--- src/rtl/apb_master_bridge_if.sv ---
// Bundle of request/response and APB bus signals between the bridge and its environment.
// The master modport is the bridge's view; the slave modport is the requester/APB-slave side.
interface apb_master_bridge_if #(
  parameter int ADDR_W = 7,
  parameter int DATA_W = 8
) ();

  logic              req_valid;
  logic              req_ready;
  logic              req_write;
  logic [ADDR_W-1:0] req_addr;
  logic [DATA_W-1:0] req_wdata;

  logic              rsp_valid;
  logic [DATA_W-1:0] rsp_rdata;
  logic              rsp_err;

  logic [ADDR_W-1:0] PADDR;
  logic              PWRITE;
  logic [DATA_W-1:0] PWDATA;
  logic              PENABLE;
  logic              PSELECT1;
  logic              PSELECT2;
  logic              PREADY1;
  logic              PREADY2;
  logic [DATA_W-1:0] PRDATA1;
  logic [DATA_W-1:0] PRDATA2;

  modport master (
    input  req_valid, req_write, req_addr, req_wdata,
    input  PREADY1, PREADY2, PRDATA1, PRDATA2,
    output req_ready, rsp_valid, rsp_rdata, rsp_err,
    output PADDR, PWRITE, PWDATA, PENABLE, PSELECT1, PSELECT2
  );

  modport slave (
    output req_valid, req_write, req_addr, req_wdata,
    output PREADY1, PREADY2, PRDATA1, PRDATA2,
    input  req_ready, rsp_valid, rsp_rdata, rsp_err,
    input  PADDR, PWRITE, PWDATA, PENABLE, PSELECT1, PSELECT2
  );

endinterface

--- src/rtl/apb_master_bridge.sv ---
// APB3-style master bridging a valid/ready request port to two APB slaves, all outputs registered.
// Optional ACCESS-phase abort is enabled by defining APB_MASTER_TIMEOUT_EN.
module apb_master_bridge #(
  parameter int ADDR_W  = 7,
  parameter int DATA_W  = 8,
  parameter int SEL_BIT = 6
`ifdef APB_MASTER_TIMEOUT_EN
  , parameter int TIMEOUT_CYCLES = 16
`endif
) (
  input logic                 PCLK,
  input logic                 PRESET,
  apb_master_bridge_if.master bus
);

  typedef enum logic [1:0] {
    IDLE,
    SETUP,
    ACCESS
  } state_t;

  state_t            state_q;
  logic              reqReady_q;
  logic              rspValid_q;
  logic [DATA_W-1:0] rspRdata_q;
  logic              rspErr_q;
  logic [ADDR_W-1:0] paddr_q;
  logic              pwrite_q;
  logic [DATA_W-1:0] pwdata_q;
  logic              penable_q;
  logic              pselect1_q;
  logic              pselect2_q;

`ifdef APB_MASTER_TIMEOUT_EN
  localparam int CNT_W = (TIMEOUT_CYCLES > 1) ? $clog2(TIMEOUT_CYCLES) : 1;
  localparam logic [CNT_W-1:0] LAST_CNT = CNT_W'(TIMEOUT_CYCLES - 1);
  logic [CNT_W-1:0] accessCnt_q;
`endif

  // Ready/data come from whichever slave this transfer selected; the selects are stable in ACCESS.
  logic              selReady;
  logic [DATA_W-1:0] selRdata;

  always_comb begin
    selReady = pselect2_q ? bus.PREADY2 : bus.PREADY1;
    selRdata = pselect2_q ? bus.PRDATA2 : bus.PRDATA1;
  end

  always_ff @(posedge PCLK) begin
    if (PRESET) begin
      state_q    <= IDLE;
      reqReady_q <= 1'b1;
      rspValid_q <= 1'b0;
      rspRdata_q <= '0;
      rspErr_q   <= 1'b0;
      paddr_q    <= '0;
      pwrite_q   <= 1'b0;
      pwdata_q   <= '0;
      penable_q  <= 1'b0;
      pselect1_q <= 1'b0;
      pselect2_q <= 1'b0;
`ifdef APB_MASTER_TIMEOUT_EN
      accessCnt_q <= '0;
`endif
    end else begin
      rspValid_q <= 1'b0;
      case (state_q)
        IDLE: begin
          if (bus.req_valid) begin
            paddr_q    <= bus.req_addr;
            pwrite_q   <= bus.req_write;
            pwdata_q   <= bus.req_wdata;
            pselect1_q <= ~bus.req_addr[SEL_BIT];
            pselect2_q <= bus.req_addr[SEL_BIT];
            reqReady_q <= 1'b0;
            state_q    <= SETUP;
          end
        end
        SETUP: begin
          penable_q <= 1'b1;
          state_q   <= ACCESS;
`ifdef APB_MASTER_TIMEOUT_EN
          accessCnt_q <= '0;
`endif
        end
        ACCESS: begin
          if (selReady) begin
            rspValid_q <= 1'b1;
            rspRdata_q <= pwrite_q ? '0 : selRdata;
            rspErr_q   <= 1'b0;
            penable_q  <= 1'b0;
            pselect1_q <= 1'b0;
            pselect2_q <= 1'b0;
            reqReady_q <= 1'b1;
            state_q    <= IDLE;
          end
`ifdef APB_MASTER_TIMEOUT_EN
          // Ready on the last counted cycle still wins over the abort above.
          else if (accessCnt_q == LAST_CNT) begin
            rspValid_q <= 1'b1;
            rspRdata_q <= '0;
            rspErr_q   <= 1'b1;
            penable_q  <= 1'b0;
            pselect1_q <= 1'b0;
            pselect2_q <= 1'b0;
            reqReady_q <= 1'b1;
            state_q    <= IDLE;
          end else begin
            accessCnt_q <= accessCnt_q + 1'b1;
          end
`endif
        end
        default: state_q <= IDLE;
      endcase
    end
  end

  assign bus.req_ready = reqReady_q;
  assign bus.rsp_valid = rspValid_q;
  assign bus.rsp_rdata = rspRdata_q;
  assign bus.rsp_err   = rspErr_q;
  assign bus.PADDR     = paddr_q;
  assign bus.PWRITE    = pwrite_q;
  assign bus.PWDATA    = pwdata_q;
  assign bus.PENABLE   = penable_q;
  assign bus.PSELECT1  = pselect1_q;
  assign bus.PSELECT2  = pselect2_q;

endmodule
--- src/flat_wrapper.sv ---
// flat-port wrapper written by rule: the top's interface ports become plain ports
module apb_master_bridge_flat 
#(
  parameter int ADDR_W  = 7,
  parameter int DATA_W  = 8,
  parameter int SEL_BIT = 6

)
  (PCLK, PRESET, bus_req_valid, bus_req_write, bus_req_addr, bus_req_wdata, bus_PREADY1, bus_PREADY2, bus_PRDATA1, bus_PRDATA2, bus_req_ready, bus_rsp_valid, bus_rsp_rdata, bus_rsp_err, bus_PADDR, bus_PWRITE, bus_PWDATA, bus_PENABLE, bus_PSELECT1, bus_PSELECT2);
  apb_master_bridge_if #(.ADDR_W(ADDR_W), .DATA_W(DATA_W)) bus_i ();
  input logic PCLK;
  input logic PRESET;
  input wire logic [$bits(bus_i.req_valid)-1:0] bus_req_valid;
  input wire logic [$bits(bus_i.req_write)-1:0] bus_req_write;
  input wire logic [$bits(bus_i.req_addr)-1:0] bus_req_addr;
  input wire logic [$bits(bus_i.req_wdata)-1:0] bus_req_wdata;
  input wire logic [$bits(bus_i.PREADY1)-1:0] bus_PREADY1;
  input wire logic [$bits(bus_i.PREADY2)-1:0] bus_PREADY2;
  input wire logic [$bits(bus_i.PRDATA1)-1:0] bus_PRDATA1;
  input wire logic [$bits(bus_i.PRDATA2)-1:0] bus_PRDATA2;
  output wire logic [$bits(bus_i.req_ready)-1:0] bus_req_ready;
  output wire logic [$bits(bus_i.rsp_valid)-1:0] bus_rsp_valid;
  output wire logic [$bits(bus_i.rsp_rdata)-1:0] bus_rsp_rdata;
  output wire logic [$bits(bus_i.rsp_err)-1:0] bus_rsp_err;
  output wire logic [$bits(bus_i.PADDR)-1:0] bus_PADDR;
  output wire logic [$bits(bus_i.PWRITE)-1:0] bus_PWRITE;
  output wire logic [$bits(bus_i.PWDATA)-1:0] bus_PWDATA;
  output wire logic [$bits(bus_i.PENABLE)-1:0] bus_PENABLE;
  output wire logic [$bits(bus_i.PSELECT1)-1:0] bus_PSELECT1;
  output wire logic [$bits(bus_i.PSELECT2)-1:0] bus_PSELECT2;
  assign bus_i.req_valid = bus_req_valid;
  assign bus_i.req_write = bus_req_write;
  assign bus_i.req_addr = bus_req_addr;
  assign bus_i.req_wdata = bus_req_wdata;
  assign bus_i.PREADY1 = bus_PREADY1;
  assign bus_i.PREADY2 = bus_PREADY2;
  assign bus_i.PRDATA1 = bus_PRDATA1;
  assign bus_i.PRDATA2 = bus_PRDATA2;
  assign bus_req_ready = bus_i.req_ready;
  assign bus_rsp_valid = bus_i.rsp_valid;
  assign bus_rsp_rdata = bus_i.rsp_rdata;
  assign bus_rsp_err = bus_i.rsp_err;
  assign bus_PADDR = bus_i.PADDR;
  assign bus_PWRITE = bus_i.PWRITE;
  assign bus_PWDATA = bus_i.PWDATA;
  assign bus_PENABLE = bus_i.PENABLE;
  assign bus_PSELECT1 = bus_i.PSELECT1;
  assign bus_PSELECT2 = bus_i.PSELECT2;
  apb_master_bridge #(.ADDR_W(ADDR_W), .DATA_W(DATA_W), .SEL_BIT(SEL_BIT)) u_core (.PCLK(PCLK), .PRESET(PRESET), .bus(bus_i));
endmodule
--- config.mk ---
export PLATFORM = asap7
export DESIGN_NAME = apb_master_bridge_flat
export DESIGN_NICKNAME = d
export VERILOG_FILES = /design/src/rtl/apb_master_bridge_if.sv /design/src/rtl/apb_master_bridge.sv /design/src/flat_wrapper.sv
export SDC_FILE = /design/constraint.sdc
export NUM_CORES = 1
export LEC_CHECK = 0
export CAP_MARGIN = 0
export CORE_MARGIN = 2
export CORE_UTILIZATION = 30
export CORNER = TC
export CTS_BUF_LIST = BUFx16f_ASAP7_75t_R
export DETAILED_ROUTE_END_ITERATION = 10
export DONT_BUFFER_PORTS = 1
export GPL_TIMING_DRIVEN = 0
export HOLD_SLACK_MARGIN = 5.0
export PLACE_DENSITY = 0.44
export SETUP_SLACK_MARGIN = 30.0
export SYNTH_ARGS = -nofsm -noshare
export SYNTH_HDL_FRONTEND = slang
export SYNTH_SLANG_ARGS = --single-unit
--- constraint.sdc ---
# times in ps, capacitances in fF
create_clock -name PCLK -period 610 [get_ports PCLK]
set_clock_uncertainty 5 [all_clocks]
set_input_delay 91.5 -clock PCLK [delete_from_list [all_inputs] [get_ports PCLK]]
set_output_delay 91.5 -clock PCLK [all_outputs]
set_load 0.5 [all_outputs]
==> results of run 1 <==
final cells by class:
class | instances | area (um2)
sequential | 31 | 9.04
tie | 1 | 0.0437
buffer | 10 | 0.948
clock buffer | 5 | 1.60
clock inverter | 2 | 0.117
fill | 308 | 39.6
multi-input combinational | 75 | 8.00
tap | 58 | 1.69
inverter | 34 | 1.56
layer usage:
metal	GRT usage	vias to the layer above	wire length (um)
M7	0	-	0
M5	0.0251	0	48
M2	0.0658	643	155
M6	0	0	0
M1	-	502	-
M4	0.0333	44	66
M3	0.0736	88	212
Yosys cell counts (all sizes together) (2+ instances only):
| library cell | n | share of area |
|---|---|---|
| INV | 34 | 0.080 |
| DFFHQN | 31 | 0.46 |
| AO32 | 11 | 0.071 |
| AO21 | 9 | 0.041 |
| AND2 | 10 | 0.045 |
| OR3 | 3 | 0.014 |
| BUF | 10 | 0.048 |
| NOR2 | 4 | 0.018 |
| OR2 | 15 | 0.067 |
| OA211 | 15 | 0.089 |
| NAND2 | 2 | 0.0089 |
logic make-up (layout without fill, tap and decap cells):
group / Yosys count / after routing
and+or+nand+nor: 37 / 37
other: 1 / 1
buffers and inverters: 44 / 51
AOI/OAI and AO/OA: 38 / 38
DFF: 31 / 31
worst paths after layout:
check | slack (ps) | to | depth (start not counted)
worst max-delay path | 365 | u_core.bus.PWDATA[3] | 5
worst max register to register | 365 | u_core.bus.PWDATA[3] | 5
worst min register to register | 53 | u_core.bus.PADDR[6] | 1
worst min-delay path | 53 | u_core.bus.PADDR[6] | 1
power by group through the flow:
stage / sequential (mW) / clock, mW / combinational, mW
global route: 0.0686 / 0.0863 / 0.0209
detailed placement: 0.0697 / 0 / 0.0198
global placement: 0.0697 / 0 / 0.0195
CTS: 0.0685 / 0.0841 / 0.0199
floorplan: 0.0695 / 0 / 0.0173
finish: 0.0685 / 0.0827 / 0.0194
sequential cells by signal (all words and copies together), names as in the netlist:
name and count:
u_core.bus.rsp_valid 1, u_core.bus.PSELECT2 1, u_core.bus.PENABLE 1, u_core.bus.req_ready 1
u_core.bus.PADDR 7, u_core.bus.PSELECT1 1, u_core.bus.PWRITE 1, u_core.bus.PWDATA 8
u_core.bus.rsp_rdata 8, u_core.state_q 2
stage by stage:
| stage | setup WS (ps) | area, um2 | power, mW |
|---|---|---|---|
| global route | 359 | 23.0 | 0.176 |
| finish | 365 | 23.0 | 0.171 |
| detailed placement | 342 | 21.3 | 0.0895 |
| CTS | 366 | 23.0 | 0.173 |
| floorplan | 362 | 19.6 | 0.0868 |
| global placement | 344 | 21.3 | 0.0892 |
==> impl_metrics.toml, run 1 <==
[outcome]
outcome = "finished, final reports clean"

[sta]
final.setup.tns_ps = 0
finalCritPeriodShare = 0.401
period_needed_ps = 245
slew_headroom = 0.768
grt_setup_unrepaired = "no"
drv_slew = 0
whs_ps = 53.3
max_clock_freq_mhz = 4090
setup_viol = 0
tightest_slew_ps = 74.1
hold_viol = 0

[placed_design]
dp.cells = 209
dpl.hpwl_um = 393
place.port_buffers = 0
gp_congestion = 0.506

[cells_and_area]
antennaDiodeCount = 0
finalNonFillerCells = 216
area_growth_pct = 17.4
drive_above_1_share = 0.462
final_cell_mix = "INVx1 (31), DFFHQNx1 (31), OR2x2 (15), OA211x2 (15), AND2x2 (10)"
nets = 195
fin_util = 0.368

[routing]
drt-vias-per-instance = 5.91
wirelength_um = 482
wl_per_cell_um = 2.23
drt_iter0_markers = 35
final_antenna_net_count = 0
drt_first_pass_iters = 2
num_vias = 1277
drcViolationCount = 0

[clocking]
cts_tree = "done"
post_cts.repair.setup_buffers = 0
cts_resized = 0
cts_hold_buffers = 0
clk_pin_slew_ps = 9
clockRootBuffer = "BUFx16f"
cts_buffer_depth = 2
cts_buffers = 5
cts_max_level = 2
clock_latency_ps = 39
cts_sinks = 31

[synthesis]
synth-seq-cells = 31
synth_fa_ha_area_frac = 0
yosysSeqAreaShare = 0.461
synth_cell_types = 24
synth_nets = 188
syn_area_um2 = 19.6
yosys_warnings = 1
synthArstFlopShare = 0
synthCells = 151
synth_compound_area_frac = 0.222
synth_ff_type = "DFFHQNx1"
avgSynthCellArea_um2 = 0.130
synth_xor_area_frac = 0
yosys.area_share.simple = 0.187
synth_comb_area_leader = "compound AO/OA/AOI/OAI gates"

[critical_path]
required_ps = 638
path_buf_inv = 2
end_kind = "register"
slowest_stage = "DFFHQNx1"
path_cells = "INVx4 -> OR3x2 -> BUFx6f -> OR2x2 -> OA211x2"
crit_type = "reg -> reg"
crit_arrival_ps = 273
critical_path.top_delay_family = "flip-flops"
cp_max_fo = 10
cp-start-kind = "register"
crit_start = "u_core.state_q[0]"
max_stage_delay_ps = 80
rr_startpoint = "u_core.state_q[0]"

[pwr]
switching_share = 0.215
ir_drop_mv = 1.59
p_clk_frac = 0.485
power_frac_seq = 0.401
comb_power_share = 0.114
p_sw_mw = 0.0367
p_int_mw = 0.134
p_leak_nw = 20.0
power_density_mw_per_mm2 = 7420

[floorplan]
start_util = 0.313
core_area_um2 = 62.6
rows = 29
io_pins = 67
fp.dieH_um = 12.1
design.die.area_um2 = 146
die_w_um = 12.1

[hold_path]
worst_hold_startpoint = "u_core.bus.PADDR[6]"
min_path_type = "reg -> reg"

[grt]
grt_pass1_vias = 1267
grt.overflow.total = 0
grt_pass1_wl_um = 709
grtUsageTotal = 0.0398
grt_max_degree = 11

[flow_run]
drv_cap = 0
(Power assumes the default switching activity.)
==> run 2: changes to the inputs <==
clock period = 255 ps   (was 610 ps; I/O delays follow)
==> run 2 against run 1 <==
  * Fmax is 9.7% higher
  * First-iteration DRC count fell by 5.7%
  * Design area is 4.3% higher
  * Sequential share of layout area is 1.6 points lower
  * Wire length is 4.8% higher
  * Setup slack worse by 330 ps
  * Critical endpoint is now u_core.bus.rsp_rdata[1]
  * Clock power rose by 140%
  * Highest routed layer unchanged
  * Non-clock buffer count increased by 9
==> impl_metrics.toml, run 2 (synthesis gave the netlist of run 1 again) <==
[hold_path]
hold_depth = 1
worst_hold_startpoint = "bus_req_addr[6]"
min_path_type = "in -> reg"

[sta]
finalCritPeriodShare = 0.875
tightest_slew_ps = 41.0
final.setup.tns_ps = 0
whs_ps = 6.82
max_clock_freq_mhz = 4480
drv_slew = 0
grt_setup_unrepaired = "yes"
slew_headroom = 0.872
hold_viol = 0
period_needed_ps = 223
setup_viol = 0

[floorplan]
fp.dieH_um = 12.1
design.die.area_um2 = 146
start_util = 0.313
rows = 29
io_pins = 67
die_w_um = 12.1
core_area_um2 = 62.6

[critical_path]
slowest_stage = "DFFHQNx1"
required_ps = 275
path_buf_inv = 2
worst_path_most_repeated_cell = "BUFx6f"
cp_max_fo = 10
crit_arrival_ps = 244
crit_type = "reg -> reg"
end_kind = "register"
rr_startpoint = "u_core.bus.PSELECT2"
cp.depth = 6
path_cells = "BUFx6f -> AND2x4 -> AO21x2 -> NAND3x2 -> BUFx6f -> AO32x2"
r2r_cells = 6
crit_start = "u_core.bus.PSELECT2"
cp-start-kind = "register"
max_stage_delay_ps = 58
critical_path.top_delay_family = "compound AO/OA/AOI/OAI gates"

[cells_and_area]
design_area_um2 = 24.0
nFillCells = 312
area_growth_pct = 22.5
final_cell_mix = "INVx1 (32), DFFHQNx1 (30), OR2x2 (15), OA211x2 (15), AND2x2 (9)"
finalNonFillerCells = 226
fin_util = 0.384
final_common_cell = "INVx1"
drive_above_1_share = 0.494
nets = 204
antennaDiodeCount = 0

[clocking]
clk_pin_slew_ps = 10
cts_sinks = 31
cts_tree = "done"
clockRootBuffer = "BUFx16f"
cts_buffers = 5
clock_latency_ps = 39
cts_max_level = 2
cts_buffer_depth = 2

[routing]
drcViolationCount = 0
drt_first_pass_iters = 2
wl_per_cell_um = 2.23
num_vias = 1315
drt_iter0_markers = 33
final_antenna_net_count = 0
wirelength_um = 505
drt-vias-per-instance = 5.82

[pwr]
p_leak_nw = 21.8
power_density_mw_per_mm2 = 17400
ir_drop_mv = 4.28

[grt]
grt.overflow.total = 0
grt_max_degree = 11
grtUsageTotal = 0.0426
grt_pass1_vias = 1377
grt_pass1_wl_um = 768

[placed_design]
dp.cells = 209
gp_congestion = 0.507
dpl.hpwl_um = 397
place_area_um2 = 21.4
place.port_buffers = 0

[outcome]
outcome = "finished, final reports clean"

[flow_run]
drv_cap = 0
-- run 2: cell types whose count changed in the layout (fill, tap and decap cells not counted), sizes merged --
| cell | change |
|---|---|
| INV | +1 |
| BUF | +9 |
-- run 2: area by class of cell --
cell class | count | area [um2] | share of cell area
plain buffers | 10 | 0.991 | 0.0413
clock buffers | 5 | 1.60 | 0.0668
clock inverters | 3 | 0.160 | 0.00668
inverters | 34 | 1.56 | 0.0650
multi-input cells | 75 | 8.06 | 0.336
flip-flops and latches | 31 | 9.05 | 0.377
well taps | 58 | 1.69 | 0.0705
tie cells | 1 | 0.0437 | 0.00182
repair buffers | 9 | 0.831 | 0.0346
-- run 2: worst paths after layout --
check,endpoint,slack [ps]
worst max-delay path,u_core.bus.rsp_rdata[1],32
worst max register to register,u_core.bus.rsp_rdata[1],32
worst min-delay path,u_core.bus.PSELECT2,7
worst min register to register,u_core.bus.PADDR[6],53
-- run 2: metrics by stage --
stage          power [mW]  setup WS [ps]
6_report            0.418           31.9
5_1_grt             0.428           26.8
4_1_cts             0.420           30.3
3_5_place_dp        0.215           14.8
3_3_place_gp        0.214           18.9
2_1_floorplan       0.208           29.8
-- run 2: worst reg2reg max path, stage delays in order, from the launching register on --
cell and delay [ps]:
DFFHQNx1 58, BUFx6f 24, AND2x4 17, AO21x2 32, NAND3x2 20, BUFx6f 24, AO32x2 29
-- run 2: power breakdown --
group / internal [mW] / total [mW] / switching (mW)
Combinational: 0.0281 / 0.0522 / 0.0240
Clock: 0.138 / 0.202 / 0.0648
Sequential: 0.159 / 0.163 / 0.00410
Total: 0.325 / 0.418 / 0.0929
-- run 2: routing by layer --
metal	vias up	routed length, um	GRT usage	share of wire
M5	0	33	0.0174	0.065
M3	102	213	0.0794	0.42
M7	-	0	0	0
M2	658	185	0.0807	0.37
M1	521	-	-	-
M4	34	72	0.0327	0.14
M6	0	0	0	0
-- run 2: timing repair --
item                       4_1_cts  5_1_grt
gates cloned                     0        0
setup buffers                    7        1
hold buffers                     1        0
resized for setup                0        2
hold endpoints to repair         1        0
setup endpoints to repair       17       18
pin swaps                        1        0
